==> src/rtl/knn_topk_collector.sv <==
// knn_topk_collector
// Collects the serial (distance, index) candidate stream of one k-NN query,
// keeps the K nearest entries sorted ascending in a register shift array,
// feeds the K-th best distance back as the pruning threshold, and drains
// the sorted list downstream with a valid/ready handshake at query end.
module knn_topk_collector #(
    parameter int K      = 8,
    parameter int DIST_W = 16,
    parameter int IDX_W  = 16
) (
    input  logic                     clk,
    input  logic                     rst,
    input  logic                     in_valid,
    output logic                     in_ready,
    input  logic [DIST_W-1:0]        in_dist,
    input  logic [IDX_W-1:0]         in_idx,
    input  logic                     in_last,
    output logic [DIST_W-1:0]        threshold_out,
    output logic                     out_valid,
    input  logic                     out_ready,
    output logic [DIST_W-1:0]        out_dist,
    output logic [IDX_W-1:0]         out_idx,
    output logic                     out_last,
    output logic [$clog2(K+1)-1:0]   count_out
);

    localparam int CNT_W = $clog2(K + 1);
    localparam int PTR_W = $clog2(K);
    localparam logic [CNT_W-1:0] K_CNT = CNT_W'(K);

    localparam logic [0:0] S_COLLECT = 1'b0;
    localparam logic [0:0] S_DRAIN   = 1'b1;

    logic [0:0]       state_q, state_d;
    logic [PTR_W-1:0] rd_ptr_q, rd_ptr_d;
    logic [CNT_W-1:0] count_q, count_d;

    // Flat views of the slot registers, used for neighbour shifts and readout.
    logic              slot_valid [K];
    logic [DIST_W-1:0] slot_dist  [K];
    logic [IDX_W-1:0]  slot_idx   [K];

    logic [K-1:0]     le_vec;
    logic [CNT_W-1:0] ins_pos;
    logic             accept;
    logic             insert;
    logic             handshake;
    logic             drain_done;

    assign in_ready   = (state_q == S_COLLECT);
    assign out_valid  = (state_q == S_DRAIN);
    assign out_last   = out_valid && (CNT_W'(rd_ptr_q) == (count_q - CNT_W'(1)));
    assign out_dist   = out_valid ? slot_dist[rd_ptr_q] : '0;
    assign out_idx    = out_valid ? slot_idx[rd_ptr_q]  : '0;
    assign count_out  = count_q;
    assign threshold_out = (count_q == K_CNT) ? slot_dist[K-1] : '1;

    assign accept     = in_valid && in_ready;
    assign insert     = accept && (ins_pos < K_CNT);
    assign handshake  = out_valid && out_ready;
    assign drain_done = handshake && out_last;

    // Insertion position: occupied slots whose distance is <= the candidate.
    // Using <= places a new entry behind equal ones, so earlier arrivals win.
    always_comb begin
        ins_pos = '0;
        for (int i = 0; i < K; i++) begin
            ins_pos = ins_pos + CNT_W'(le_vec[i]);
        end
    end

    generate
        for (genvar gi = 0; gi < K; gi++) begin : g_slot
            // Slot gi-1 feeds slot gi on a shift; slot 0 never shifts in.
            localparam int SRC = (gi == 0) ? 0 : gi - 1;

            logic              valid_q, valid_d;
            logic [DIST_W-1:0] dist_q, dist_d;
            logic [IDX_W-1:0]  idx_q, idx_d;

            assign slot_valid[gi] = valid_q;
            assign slot_dist[gi]  = dist_q;
            assign slot_idx[gi]   = idx_q;
            assign le_vec[gi]     = valid_q && (dist_q <= in_dist);

            // Next slot content: clear at end of drain, else write/shift on insert.
            always_comb begin
                valid_d = valid_q;
                dist_d  = dist_q;
                idx_d   = idx_q;
                if (drain_done) begin
                    valid_d = 1'b0;
                end else if (insert) begin
                    if (ins_pos == CNT_W'(gi)) begin
                        valid_d = 1'b1;
                        dist_d  = in_dist;
                        idx_d   = in_idx;
                    end else if (ins_pos < CNT_W'(gi)) begin
                        valid_d = slot_valid[SRC];
                        dist_d  = slot_dist[SRC];
                        idx_d   = slot_idx[SRC];
                    end
                end
            end

            // Slot registers; reset only needs to clear occupancy.
            always_ff @(posedge clk or posedge rst) begin
                if (rst) begin
                    valid_q <= 1'b0;
                    dist_q  <= '0;
                    idx_q   <= '0;
                end else begin
                    valid_q <= valid_d;
                    dist_q  <= dist_d;
                    idx_q   <= idx_d;
                end
            end
        end
    endgenerate

    // Control next-state: occupancy count, read pointer and COLLECT/DRAIN FSM.
    always_comb begin
        state_d  = state_q;
        rd_ptr_d = rd_ptr_q;
        count_d  = count_q;
        case (state_q)
            S_COLLECT: begin
                if (insert && (count_q != K_CNT)) begin
                    count_d = count_q + CNT_W'(1);
                end
                if (accept && in_last) begin
                    rd_ptr_d = '0;
                    state_d  = S_DRAIN;
                end
            end
            default: begin
                if (drain_done) begin
                    rd_ptr_d = '0;
                    count_d  = '0;
                    state_d  = S_COLLECT;
                end else if (handshake) begin
                    rd_ptr_d = rd_ptr_q + PTR_W'(1);
                end
            end
        endcase
    end

    // Control registers; an asserted reset abandons the query at once.
    always_ff @(posedge clk or posedge rst) begin
        if (rst) begin
            state_q  <= S_COLLECT;
            rd_ptr_q <= '0;
            count_q  <= '0;
        end else begin
            state_q  <= state_d;
            rd_ptr_q <= rd_ptr_d;
            count_q  <= count_d;
        end
    end

endmodule

==> config.mk <==
export PLATFORM = asap7
export DESIGN_NAME = knn_topk_collector
export DESIGN_NICKNAME = d
export VERILOG_FILES = /design/src/rtl/knn_topk_collector.sv
export SDC_FILE = /design/constraint.sdc
export NUM_CORES = 1
export LEC_CHECK = 0
export BUFFER_PORTS_ARGS = -buffer_cell BUFx2_ASAP7_75t_R
export CORE_ASPECT_RATIO = 0.7
export CORE_MARGIN = 1
export CORE_UTILIZATION = 25
export CORNER = TC
export DETAILED_ROUTE_END_ITERATION = 7
export PLACE_DENSITY = 0.38
export SLEW_MARGIN = 0
export SYNTH_ARGS = -nofsm -noshare
export SYNTH_HDL_FRONTEND = slang
export SYNTH_SLANG_ARGS = --single-unit
==> constraint.sdc <==
# times in ps, capacitances in fF
create_clock -name clk -period 1000 [get_ports clk]
set_input_delay 50 -clock clk [delete_from_list [all_inputs] [get_ports clk]]
set_output_delay 50 -clock clk [all_outputs]
set_load 3 [all_outputs]
Word-level counts from Yosys, hierarchy flattened. Cells that the tools add are included.

Bits in registers: 272. Bits in latches: 0. RAM bits: 0. Bits in read-only memories: 0. Input port bits: 37. Memories kept: 0.

$add $sub $neg: 10. Multipliers: 0. Divide/modulo/power cells: 0. Magnitude comparators: 17. Eq/ne operators: 12. Shifts and indexed selects: 0. Mux-type cells: 78. Bitwise logic cells: 3. Reductions and logical operators: 52.

Operator list (count): 16-bit two-way mux (35); 16-bit less-or-equal comparator (8); 16-bit binary-select mux with 3-bit select (2); 1-bit two-way mux (34); 3-bit AND reduction (8); 2-bit nonzero test (11); 3-bit nonzero test (7); 2-bit AND reduction (10); 4-bit by 1-bit adder with 4-bit output (4); 4-bit by 3-bit equality test with 1-bit output, second input constant (4); 4-bit by 3-bit less-than comparator with 1-bit output, second input constant (4); 1-bit logical AND (15); 3-bit two-way mux (4); 4-bit two-way mux (3); 4-bit by 2-bit equality test with 1-bit output, second input constant (2); 4-bit by 2-bit less-than comparator with 1-bit output, second input constant (2); 3-bit by 1-bit adder with 4-bit output (1); 4-bit by 1-bit adder with 4-bit output, second input constant (1); 3-bit by 4-bit equality test with 1-bit output (1); 4-bit by 1-bit equality test with 1-bit output, second input constant (1); 4-bit equality test, second input constant (1); 4-bit greater-or-equal comparator, second input constant (1); 4-bit logical NOT (1); 4-bit by 1-bit less-than comparator with 1-bit output, second input constant (1); 10 further kinds (11).

Depth between registers and ports, before layout. Gate-level depths: netlist (run 1).

Depth after elaboration: 14. Mapped depth: 25. Mapped depth without buffers: 21.

Worst setup path before layout (run 1). Ideal clock, no wire load.

Kind: input port to flip-flop. From: in in_dist[1]. To: reg g_slot[6].dist_q[0]. Setup time: 25.5 ps. Arrival: 801.9 ps. Required time: 974.5 ps. Setup slack: 172.6 ps. Stages on the path: 24. Path buffers: 5. Cell sequence: BUFx2 -> BUFx2 -> OA211x2 -> AO21x1 -> MAJx2 -> MAJx2 -> OR3x1 -> NAND2x1 -> AO21x1 -> AOI21x1 -> FAx1 -> INVx1 -> FAx1 -> INVx1 -> FAx1 -> FAx1 -> BUFx2 -> OA211x2 -> AO221x1 -> OA31x2 -> BUFx3 -> BUFx2 -> OA21x2 -> AOI21x1.

Longest elaborated chain between the ends: 12.

RTL lines: start: declaration (RTL line 15) `input logic [DIST_W-1:0] in_dist,`; 16-bit less-or-equal comparator (RTL line 84) `assign le_vec[gi] = valid_q && (dist_q <= in_dist);`; 1-bit logical AND (RTL line 84); 1-bit by 1-bit adder with 2-bit output (RTL line 68) `ins_pos = ins_pos + CNT_W'(le_vec[i]);`; 2-bit by 1-bit adder with 3-bit output (RTL line 68); 3-bit by 1-bit adder with 4-bit output (RTL line 68); 4-bit by 1-bit adder with 4-bit output (3 in a row) (RTL line 68); 4-bit by 1-bit adder with 4-bit output * (RTL line 68); 4-bit by 3-bit less-than comparator with 1-bit output (tied with other cells) (RTL line 98) `end else if (ins_pos < CNT_W'(gi)) begin`; 2-bit nonzero test (no source line) or 1-bit logical AND (tied branches); 3-bit AND reduction (no source line); end signal: assignment (RTL line 114) `dist_q <= dist_d;`; end: declaration (RTL line 78) `logic [DIST_W-1:0] dist_q, dist_d;`.

Mark *: on every way between the ends. The rest lies on a longest branch, timed or not. A chain may end at the register's enable or synchronous reset.

Worst setup path after layout (run 1).
From: reg g_slot[0].dist_q[1]. To: reg g_slot[7].idx_q[0].

Longest elaborated chain between the ends: 12.

RTL lines: start: declaration (RTL line 78); start signal: assignment (RTL line 114); 16-bit less-or-equal comparator * (RTL line 84); 1-bit logical AND * (RTL line 84); 1-bit by 1-bit adder with 2-bit output * (RTL line 68); 2-bit by 1-bit adder with 3-bit output * (RTL line 68); 3-bit by 1-bit adder with 4-bit output * (RTL line 68); 4-bit by 1-bit adder with 4-bit output * (4 in a row) (RTL line 68); 4-bit by 3-bit less-than comparator with 1-bit output (tied with other cells) (RTL line 98); 2-bit nonzero test (no source line) or 1-bit logical AND (tied branches); 3-bit AND reduction (no source line); end signal: assignment (RTL line 115) `idx_q <= idx_d;`; end: declaration (RTL line 79) `logic [IDX_W-1:0] idx_q, idx_d;`.

Marked as above.

==> reports/qor.yml, run 1 <==
slew_headroom_pct: 20.7
portBuffers: 91
detail_route.wl_per_cell_um: 3.95
n_antenna_cell: 0
core_area_sq_um: 1270
rsz0062_at_grt: "no"
grt_first_pass_wirelength_um: 16300
drt_wl_total_um: 11800
vias_per_cell: 8.98
switching_share_pct: 37.0
p_int_mw: 0.619
synth.most_common_cell: "DFFASRHQNx1"
grt_overflow_total: 0
power_mw: 0.983
synthTopCellsByArea: "DFFASRHQNx1 32%, OA211x2 8.0%, NAND2x1 6.7%, OA21x2 5.4%, BUFx2 4.5%"
syn_area_sq_um: 322
final-setup-viol-count: 0
cts_tree: "built"
netSwitchingPower_mw: 0.364
vdd_ir_drop_max_uv: 1390
seq_power_share_pct: 25.5
drive_gt1_share_pct: 34.9
synthTopCellsByCount: "272 x DFFASRHQNx1, 248 x NAND2x1, 238 x INVx1"
numCtsBuffers: 19
clk_pin_slew_worst_paths_ps: 16
cts-root-buf: "BUFx16f"
crit_arrival_ps: 982
clk_latency_ps: 85
first_global_vias: 22600
multi_input_area_sq_um: 189
cp.required_ps: 1073
fmax_ghz: 1.10
fin_crit_ps: 909
drtAntennaViolNets: 0
die-area_sq_um: 1440
final.setup.worst_slack_ps: 91.3
clock-sinks: 272
initial_utilization_pct: 25.3
ys_seq_area_share_pct: 32.0
area.sequential_sq_um: 103
clockPowerShare_pct: 36.0
cts_resized: 0
crit_path_end_kind: "flip-flop"
dr.pass1.iters: 4
drc: 0
ys.flop_type: "DFFASRHQNx1"
async_flop_share_pct: 100
cts_hold_buf: 23
cts_setup_buffers: 0
synth_cell_types: 47
vias: 26800
finalClockSkew_ps: 11.7
netlist_instances: 2439
maxCapViolCount: 0
critPathKind: "reg2reg"
power_density_nw_per_um2: 2790
power_leakage_nw: 308
dp_worst_setup_slack_ps: 89.1
yosysWarnings: 1
ios: 92
status: "finished clean"
drt_first_iter_violations: 651
fillers: 5804
comb_power_share_pct: 38.5
cts_buffer_depth: 3
synth_top_area_share_pct: 32.0
hold_viol: 0
worstSetupStartpointType: "flip-flop"
grt_max_degree: 94
hold_path.class: "in2reg"
detailed_place_hpwl_um: 7750
grt_use_total_pct: 9.45
post-route-period-util_pct: 90.9
yosysTopAreaCell: "DFFASRHQNx1"
fin_tns_setup_ps: 0
syn2layout_area_growth_pct: 9.54
htree_levels: 1
die_y_um: 32.0
fin_nets: 2740
final_cells: 2987
synth.avg_cell_area_sq_um: 0.132
crit_fanout: 25
place.gp.congestion: 0.582
max_slew.worst_pin.slew_ps: 254
dp.cells: 2929
fp-row-count: 110
fp.dieW_um: 44.9
slew_viol_final: 0
synth-seq-cells: 272
-- sequential cells by signal (all words and copies together) (netlist names) --
name,cells
out_valid,1
count_out,4
g_slot.idx_q,128
rd_ptr_q,3
g_slot.valid_q,8
g_slot.dist_q,128
-- power groups by stage --
stage / Combinational, mW / Clock [mW] / Sequential [mW]
floorplan: 0.286 / 0 / 0.255
global placement: 0.379 / 0 / 0.257
detailed placement: 0.377 / 0 / 0.257
CTS: 0.380 / 0.359 / 0.250
global route: 0.398 / 0.369 / 0.250
finish: 0.379 / 0.354 / 0.250
-- worst paths after layout --
path	start	to	slack, ps	cells after the start
min in group asynchronous	rst	g_slot[0].idx_q[11]	13	4
worst max-delay path	g_slot[0].dist_q[1]	g_slot[7].idx_q[0]	91	21
worst max register to register	g_slot[0].dist_q[1]	g_slot[7].idx_q[0]	91	21
worst min-delay path	in_last	out_valid	10	3
max in group asynchronous	rst	g_slot[3].dist_q[11]	788	6
worst min register to register	g_slot[3].idx_q[14]	g_slot[3].idx_q[14]	61	1
-- cells in the final DEF, fill, tap and decap left out, types with 66 or more instances in the layout --
cell type	netlist	routed
DFFASRHQNx1	272	272
TIEHIx1	1	272
NAND2x1	248	248
INVx1	238	234
OA211x2	220	220
OA21x2	172	172
OR3x1	152	152
BUFx2	201	115
AOI21x1	107	107
AO21x1	106	106
AND3x1	91	91
BUFx3	35	73
OA31x2	66	66
-- metal layers --
layer,wire (um),part of all wire [%],GRT usage (%)
M2,5420,46,25.8
M3,5030,43,16.8
M4,1120,9.5,2.86
M5,221,1.9,1.10
M6,1,0.0085,0
M7,0,0,0
-- worst max-delay path, cell delays in order (launching register included) --
cell	delay [ps]
DFFASRHQNx1	85
OA211x2	45
AO21x1	24
MAJx2	29
MAJx2	30
OR3x1	31
NAND2x1	18
AO21x1	23
AOI21x1	15
FAx1	74
INVx1	18
FAx1	61
INVx1	19
FAx1	39
FAx1	73
BUFx3	40
OA211x2	46
AO221x1	40
OA31x2	49
BUFx6f	37
OR3x1	39
OA211x2	36
-- metrics by stage --
step	cell area, sq um	hold WS [ps]	util, %
after CTS	352	1.13	27.6
after detailed placement	340	60.7	26.7
after floorplan	334	57.9	-
after global routing	353	6.01	27.7
after global placement	340	60.5	26.7
final	353	10.3	27.7
-- kinds of logic after synthesis --
logic type / after synthesis / synth area share [%]
other: 1 / 0.0136
buffers and inverters: 486 / 9.22
adders and majority gates: 42 / 1.80
and+or+nand+nor: 656 / 18.3
DFF: 272 / 32.0
AOI/OAI and AO/OA: 908 / 35.0
xor gates and xnor gates: 74 / 3.70
-- area by class of cell --
class                   count  share of cell area, %
multi-input cells        1680                   53.7
flip-flops and latches    272                   29.2
repair buffers            216                   5.59
tie cells                 272                   3.37
inverters                 238                   2.97
clock buffers              28                   2.71
well taps                 276                   2.28
clock inverters             5                  0.207
Note: power is estimated with default switching activity, not from simulation.
==> inputs of run 2 (changes only) <==
clock period = 1080 ps   (was 1000 ps; I/O delays follow)
==> run 2 against run 1 <==
Against the previous run:
- critical path type unchanged
- maximum frequency decreased by 3.9%
- design area fell by 1.5%
- sequential share of layout area grew 0.44 points
- worst hold slack gained 2.4 ps
- the flow now finishes with violations (max-slew violations)
- utilization fell by 0.42 points
- flip-flop and latch count unchanged
- non-clock buffer count shrank 32
- combinational power decreased by 7.9%
==> reports/qor.yml, run 2 (synthesis gave the netlist of run 1 again) <==
status: "finished with violations"
violations: "max-slew violations"
cp.required_ps: 1139  # +65 ps
max_slew.worst_pin.slew_ps: 321  # +66.8 ps
fin_crit_ps: 946  # +37.0 ps
switching_share_pct: 37.3  # +0.29 points
grt_overflow_total: 0  # unchanged
p_int_mw: 0.555  # -10%
path_depth: 21  # unchanged
worst-path-buf-inv: 5  # +1
vias: 26800  # -0.19%
dp_worst_setup_slack_ps: 134  # +45.0 ps
netSwitchingPower_mw: 0.330  # -9.3%
post-route-period-util_pct: 87.6  # -3.3 points
clock-sinks: 272  # unchanged
power_leakage_nw: 298  # -3.2%
drt_first_iter_violations: 791  # +22%
rsz0062_at_grt: "no"
slew_viol_final: 6  # +6
place.gp.congestion: 0.575  # -1.3%
clk_latency_ps: 86  # +2 ps
power_density_nw_per_um2: 2550  # -8.6%
drt_wl_total_um: 11700  # -0.95%
syn2layout_area_growth_pct: 7.90
r2r_setup_slack_ps: 134  # +43 ps
ios: 92  # unchanged
n_antenna_cell: 0  # unchanged
crit_fanout: 25  # unchanged
slowest_delay_ps: 84  # about the same
drc: 0  # unchanged
fp.dieW_um: 44.9  # unchanged
vdd_ir_drop_max_uv: 2330  # +68%
drive_gt1_share_pct: 34.1  # -0.83 points
critPathKind: "reg2reg"
worstSetupStartpointType: "flip-flop"
cpMaxStageDelayCell: "DFFASRHQNx1"
final-setup-viol-count: 0  # unchanged
crit_path_end_kind: "flip-flop"
fin_tns_setup_ps: 0  # unchanged
final.setup.worst_slack_ps: 134  # +43.0 ps
first_global_vias: 22400  # -0.84%
portBuffers: 91  # unchanged
die-area_sq_um: 1440  # unchanged
hold_path_end: "out_valid"
cts-root-buf: "BUFx16f"
finalClockSkew_ps: 13.5  # +1.81 ps
final_cell_mix: "272 x DFFASRHQNx1, 272 x TIEHIx1, 248 x NAND2x1"
crit_family: "adder cells"
cts_resized: 0  # unchanged
r2r-end: "g_slot[5].dist_q[6]"
clockPowerShare_pct: 34.9  # -1.1 points
hold_depth: 3  # unchanged
hold_path.class: "in2reg"
rr_startpoint: "g_slot[0].dist_q[10]"
worstHoldStart: "in_last"
grt_first_pass_wirelength_um: 16100  # -0.82%
slew_headroom_pct: -0.165  # -21 points
initial_utilization_pct: 25.3  # unchanged
grt_use_total_pct: 9.38  # -0.069 points
seq_power_share_pct: 25.6  # about the same
detail_route.wl_per_cell_um: 3.95  # +0.19%
drtAntennaViolNets: 0  # unchanged
maxCapViolCount: 0  # unchanged
vias_per_cell: 9.06  # +0.96%
top_regs: "g_slot.dist_q: 128 flops, g_slot.idx_q: 128 flops, g_slot.valid_q: 8 flops"
comb_power_share_pct: 39.5  # +1.0 points
cts_tree: "built"
cts_buffer_depth: 3  # unchanged
hold_viol: 0  # unchanged
numCtsBuffers: 18  # -1
clk_pin_slew_worst_paths_ps: 19  # +3 ps
cpMostUsedCell: "FAx1"
crit_arrival_ps: 1004  # +22 ps
fp-row-count: 110  # unchanged
power_mw: 0.886  # -10%
htree_levels: 1  # unchanged
crit_chain: "XNOR2x2 > OR3x1 > OA21x2 > MAJx2 > AO21x1 > NAND2x1 > AO21x1 > AOI21x1 > FAx1 > INVx1 > FAx1 > INVx1 > FAx1 > FAx1 > INVx1 > AND2x2 > BUFx3 > AOI22x1 > AND3x1 > BUFx6f > AOI21x1"
fin_nets: 2707  # -1.2%
ff2ff_path_depth: 21  # unchanged
fmax_ghz: 1.06  # -3.9%
detailed_place_hpwl_um: 7520  # -3.0%
grt_max_degree: 108  # +15%
core_area_sq_um: 1270  # unchanged
dr.pass1.iters: 6  # +2
die_y_um: 32.0  # unchanged
## run 2: changes by cell type in the layout (fill, tap and decap cells not counted), sizes merged
cell,previous run,this run
CKINVDC,1,0
BUF,244,208
INV,242,245
## run 2: how the worst max path moves through the flow
stage | from | endpoint | slack (ps)
after floorplan | in_dist[1] | g_slot[6].dist_q[0] | 249
after global placement | in_dist[10] | g_slot[5].dist_q[6] | 117
after detailed placement | in_dist[10] | g_slot[5].dist_q[5] | 134
after CTS | g_slot[0].dist_q[10] | g_slot[5].dist_q[4] | 144
after global routing | g_slot[0].dist_q[10] | g_slot[5].dist_q[4] | 98
final | g_slot[0].dist_q[10] | g_slot[5].dist_q[6] | 134
## run 2: layer usage
layer / GRT usage (%) / vias up / wire [um]
M1: - / 8862 / -
M2: 25.5 / 16000 / 5350
M3: 16.8 / 1720 / 5040
M4: 3.00 / 136 / 1130
M5: 0.819 / 0 / 158
M6: 0 / 0 / 0
M7: 0 / - / 0
## run 2: through the flow
step	std cells	util, %	instance area, sq um	hold slack [ps]
after global placement	2904	26.5	337	60.7
after global routing	2953	27.3	348	9.44
after CTS	2953	27.3	348	3.52
after detailed placement	2904	26.5	337	61.4
final	2953	27.3	348	12.7
after floorplan	2710	-	334	57.9
## run 2: worst reg2reg max path, delay by kind of cell (launching register included)
| family | cells | stage delay, ps |
|---|---|---|
| and+or+nand+nor | 4 | 183 |
| xor gates and xnor gates | 1 | 45 |
| adders and majority gates | 5 | 267 |
| buffers and inverters | 5 | 173 |
| DFF | 1 | 84 |
| AOI/OAI and AO/OA | 6 | 166 |
## run 2: power groups by stage
stage	logic [mW]	registers (mW)	clock network, mW
floorplan	0.265	0.237	0
global placement	0.352	0.233	0
detailed placement	0.351	0.233	0
CTS	0.353	0.227	0.314
global route	0.367	0.226	0.323
finish	0.349	0.227	0.309
## run 2: final cells by class
| cell class | instances | area [sq um] |
|---|---|---|
| fillers | 5799 | 926 |
| clock inverters | 7 | 0.554 |
| tie cells | 272 | 11.9 |
| repair buffers | 184 | 15.4 |
| flip-flops and latches | 272 | 103 |
| clock buffers | 24 | 8.79 |
| multi-input cells | 1680 | 189 |
| inverters | 238 | 10.5 |
| well taps | 276 | 8.05 |
## run 2: timing repair
item / 4_1_cts / 5_1_grt
hold endpoints to repair: 20 / 0
hold buffers: 18 / 0
setup buffers: 0 / 0
==> inputs of run 3 (changes only) <==
MAX_ROUTING_LAYER = M5   (was not set)
==> run 3 against run 2 <==
Against the previous run:
- the flow now finishes without violations
- clock skew fell by 4.5 ps
- global-route usage rose by 2.7 points
- critical path depth stayed put
- largest power group unchanged
==> reports/qor.yml, run 3 (synthesis gave the netlist of run 1 again) <==
status: "finished clean"
fin_crit_ps: 948  # +2.43 ps
wl_m3_um: 5050  # about the same
final_cells: 2953  # unchanged
clk_pin_slew_worst_paths_ps: 16  # -3 ps
syn2layout_area_growth_pct: 8.03
grt_use_total_pct: 12.1  # +2.7 points
crit_fanout: 25  # unchanged
crit_chain: "OA211x2 > AO21x1 > MAJx2 > MAJx2 > OR3x1 > NAND2x1 > AO21x1 > AOI21x1 > FAx1 > INVx1 > FAx1 > INVx1 > FAx1 > FAx1 > INVx1 > AND2x2 > BUFx3 > AOI22x1 > AND3x1 > BUFx6f > AOI21x1"
drt_first_iter_violations: 615  # -22%
ios: 92  # unchanged
grt_overflow_total: 0  # unchanged
first_global_vias: 22300  # -0.35%
die-area_sq_um: 1440  # unchanged
core_area_sq_um: 1270  # unchanged
drive_gt1_share_pct: 34.1  # unchanged
top_regs: "g_slot.dist_q: 128 flops, g_slot.idx_q: 128 flops, g_slot.valid_q: 8 flops"
numCtsBuffers: 19  # +1
power_density_nw_per_um2: 2530  # -0.55%
power_mw: 0.882  # -0.42%
power_leakage_nw: 299  # +0.18%
max_slew.worst_pin.slew_ps: 305  # -15.3 ps
drtAntennaViolNets: 0  # unchanged
worstSetupStartpointType: "flip-flop"
detailed_place_hpwl_um: 7510  # about the same
dr_wl_m4_um: 1040  # -8.2%
fp.dieW_um: 44.9  # unchanged
clk_latency_ps: 82  # -5 ps
cts_buffer_depth: 3  # unchanged
fin_nets: 2707  # unchanged
finalClockSkew_ps: 9.04  # -4.50 ps
portBuffers: 91  # unchanged
final.setup.worst_slack_ps: 132  # -2.43 ps
dp_worst_setup_slack_ps: 126  # -7.68 ps
die_y_um: 32.0  # unchanged
crit_arrival_ps: 1008  # +3 ps
drt_wl_total_um: 11600  # -0.64%
rsz0062_at_grt: "no"
post-route-period-util_pct: 87.8  # +0.23 points
slew_headroom_pct: 4.61  # +4.8 points
vias: 26400  # -1.2%
critPathKind: "reg2reg"
htree_levels: 1  # unchanged
fp-row-count: 110  # unchanged
final_cell_area_sq_um: 348  # +0.13%
n_antenna_cell: 0  # unchanged
dr.pass1.iters: 5  # -1
final_cell_mix: "272 x DFFASRHQNx1, 272 x TIEHIx1, 248 x NAND2x1"
routed.top_layer: "M5"
crit_path_end_kind: "flip-flop"
drc: 0  # unchanged
grt_first_pass_wirelength_um: 16000  # -0.65%
final-setup-viol-count: 0  # unchanged
wl_m2_um: 5360  # +0.32%
cpMostUsedCell: "FAx1"
detail_route.wl_per_cell_um: 3.93  # -0.64%
hold_path.class: "in2reg"
dp.cells: 2904  # unchanged
hold_viol: 0  # unchanged
cts_setup_buffers: 0  # unchanged
vdd_ir_drop_max_uv: 1970  # -15%
cts-root-buf: "BUFx16f"
slowest_delay_ps: 83  # about the same
initial_utilization_pct: 25.3  # unchanged
vias_per_cell: 8.95  # -1.2%
cpMaxStageDelayCell: "DFFASRHQNx1"
grt_max_degree: 126  # +17%
placed_area_sq_um: 337  # about the same
place.gp.congestion: 0.634  # +10%
slew_viol_final: 0  # -6
clock-sinks: 272  # unchanged
fin_tns_setup_ps: 0  # unchanged
cts_tree: "built"
cp.required_ps: 1140  # about the same
fmax_ghz: 1.05  # -0.26%
maxCapViolCount: 0  # unchanged
run 3: changes by cell type in the layout (fill, tap and decap cells not counted), sizes merged:
cell / before / now
BUF: 208 / 209
CKINVDC: 0 / 1
INV: 245 / 243
run 3: what timing repair did:
| item | in CTS | in global routing |
|---|---|---|
| hold buffers | 16 | 0 |
| hold endpoints to repair | 39 | 0 |
| gates resized for setup | 0 | 0 |
run 3: metrics by stage:
step	hold slack, ps	utilization, %
floorplan	57.9	-
global placement	60.6	26.5
detailed placement	61.3	26.5
CTS	0.275	27.3
global route	6.02	27.3
finish	9.44	27.3
run 3: power by group:
group / leakage, nW / switching (mW) / internal (mW)
clock network: 14.5 / 0.123 / 0.182
registers: 50.4 / 0.000902 / 0.226
logic: 234 / 0.204 / 0.145
total: 299 / 0.328 / 0.553
run 3: worst paths after layout:
path                                           from                  end  slack (ps)  cells past startpoint
worst min-delay path                     in_idx[12]  g_slot[0].idx_q[12]           9                      2
worst max register to register  g_slot[0].dist_q[0]  g_slot[5].dist_q[7]         132                     21
worst max-delay path            g_slot[0].dist_q[0]  g_slot[5].dist_q[7]         132                     21
worst min register to register  g_slot[3].idx_q[12]  g_slot[3].idx_q[12]          61                      1
max in group asynchronous                       rst  g_slot[1].dist_q[9]         875                      4
min in group asynchronous                       rst  g_slot[0].idx_q[14]          11                      3
run 3: cell type report:
type	count	area [sq um]
Clock inverter	6	0.700
Fill cell	5800	925
Clock buffer	26	8.73
Multi-Input combinational cell	1680	189
Timing Repair Buffer	183	15.7
Inverter	238	10.5
Tie cell	272	11.9
Tap cell	276	8.05
Sequential cell	272	103
run 3: per-layer routing:
layer	track usage (%)	up-vias
M1	-	8865
M2	25.3	15800
M3	16.9	1606
M4	2.69	126
M5	0.803	0
M6	-	0
M7	-	-
run 3: critical path, delay by kind of cell (launching register included):
kind / cells / cell delay [ps]
fa+ha+maj: 6 / 307
simple gates: 4 / 175
compound gates: 6 / 161
buf+inv: 5 / 173
flops: 1 / 83
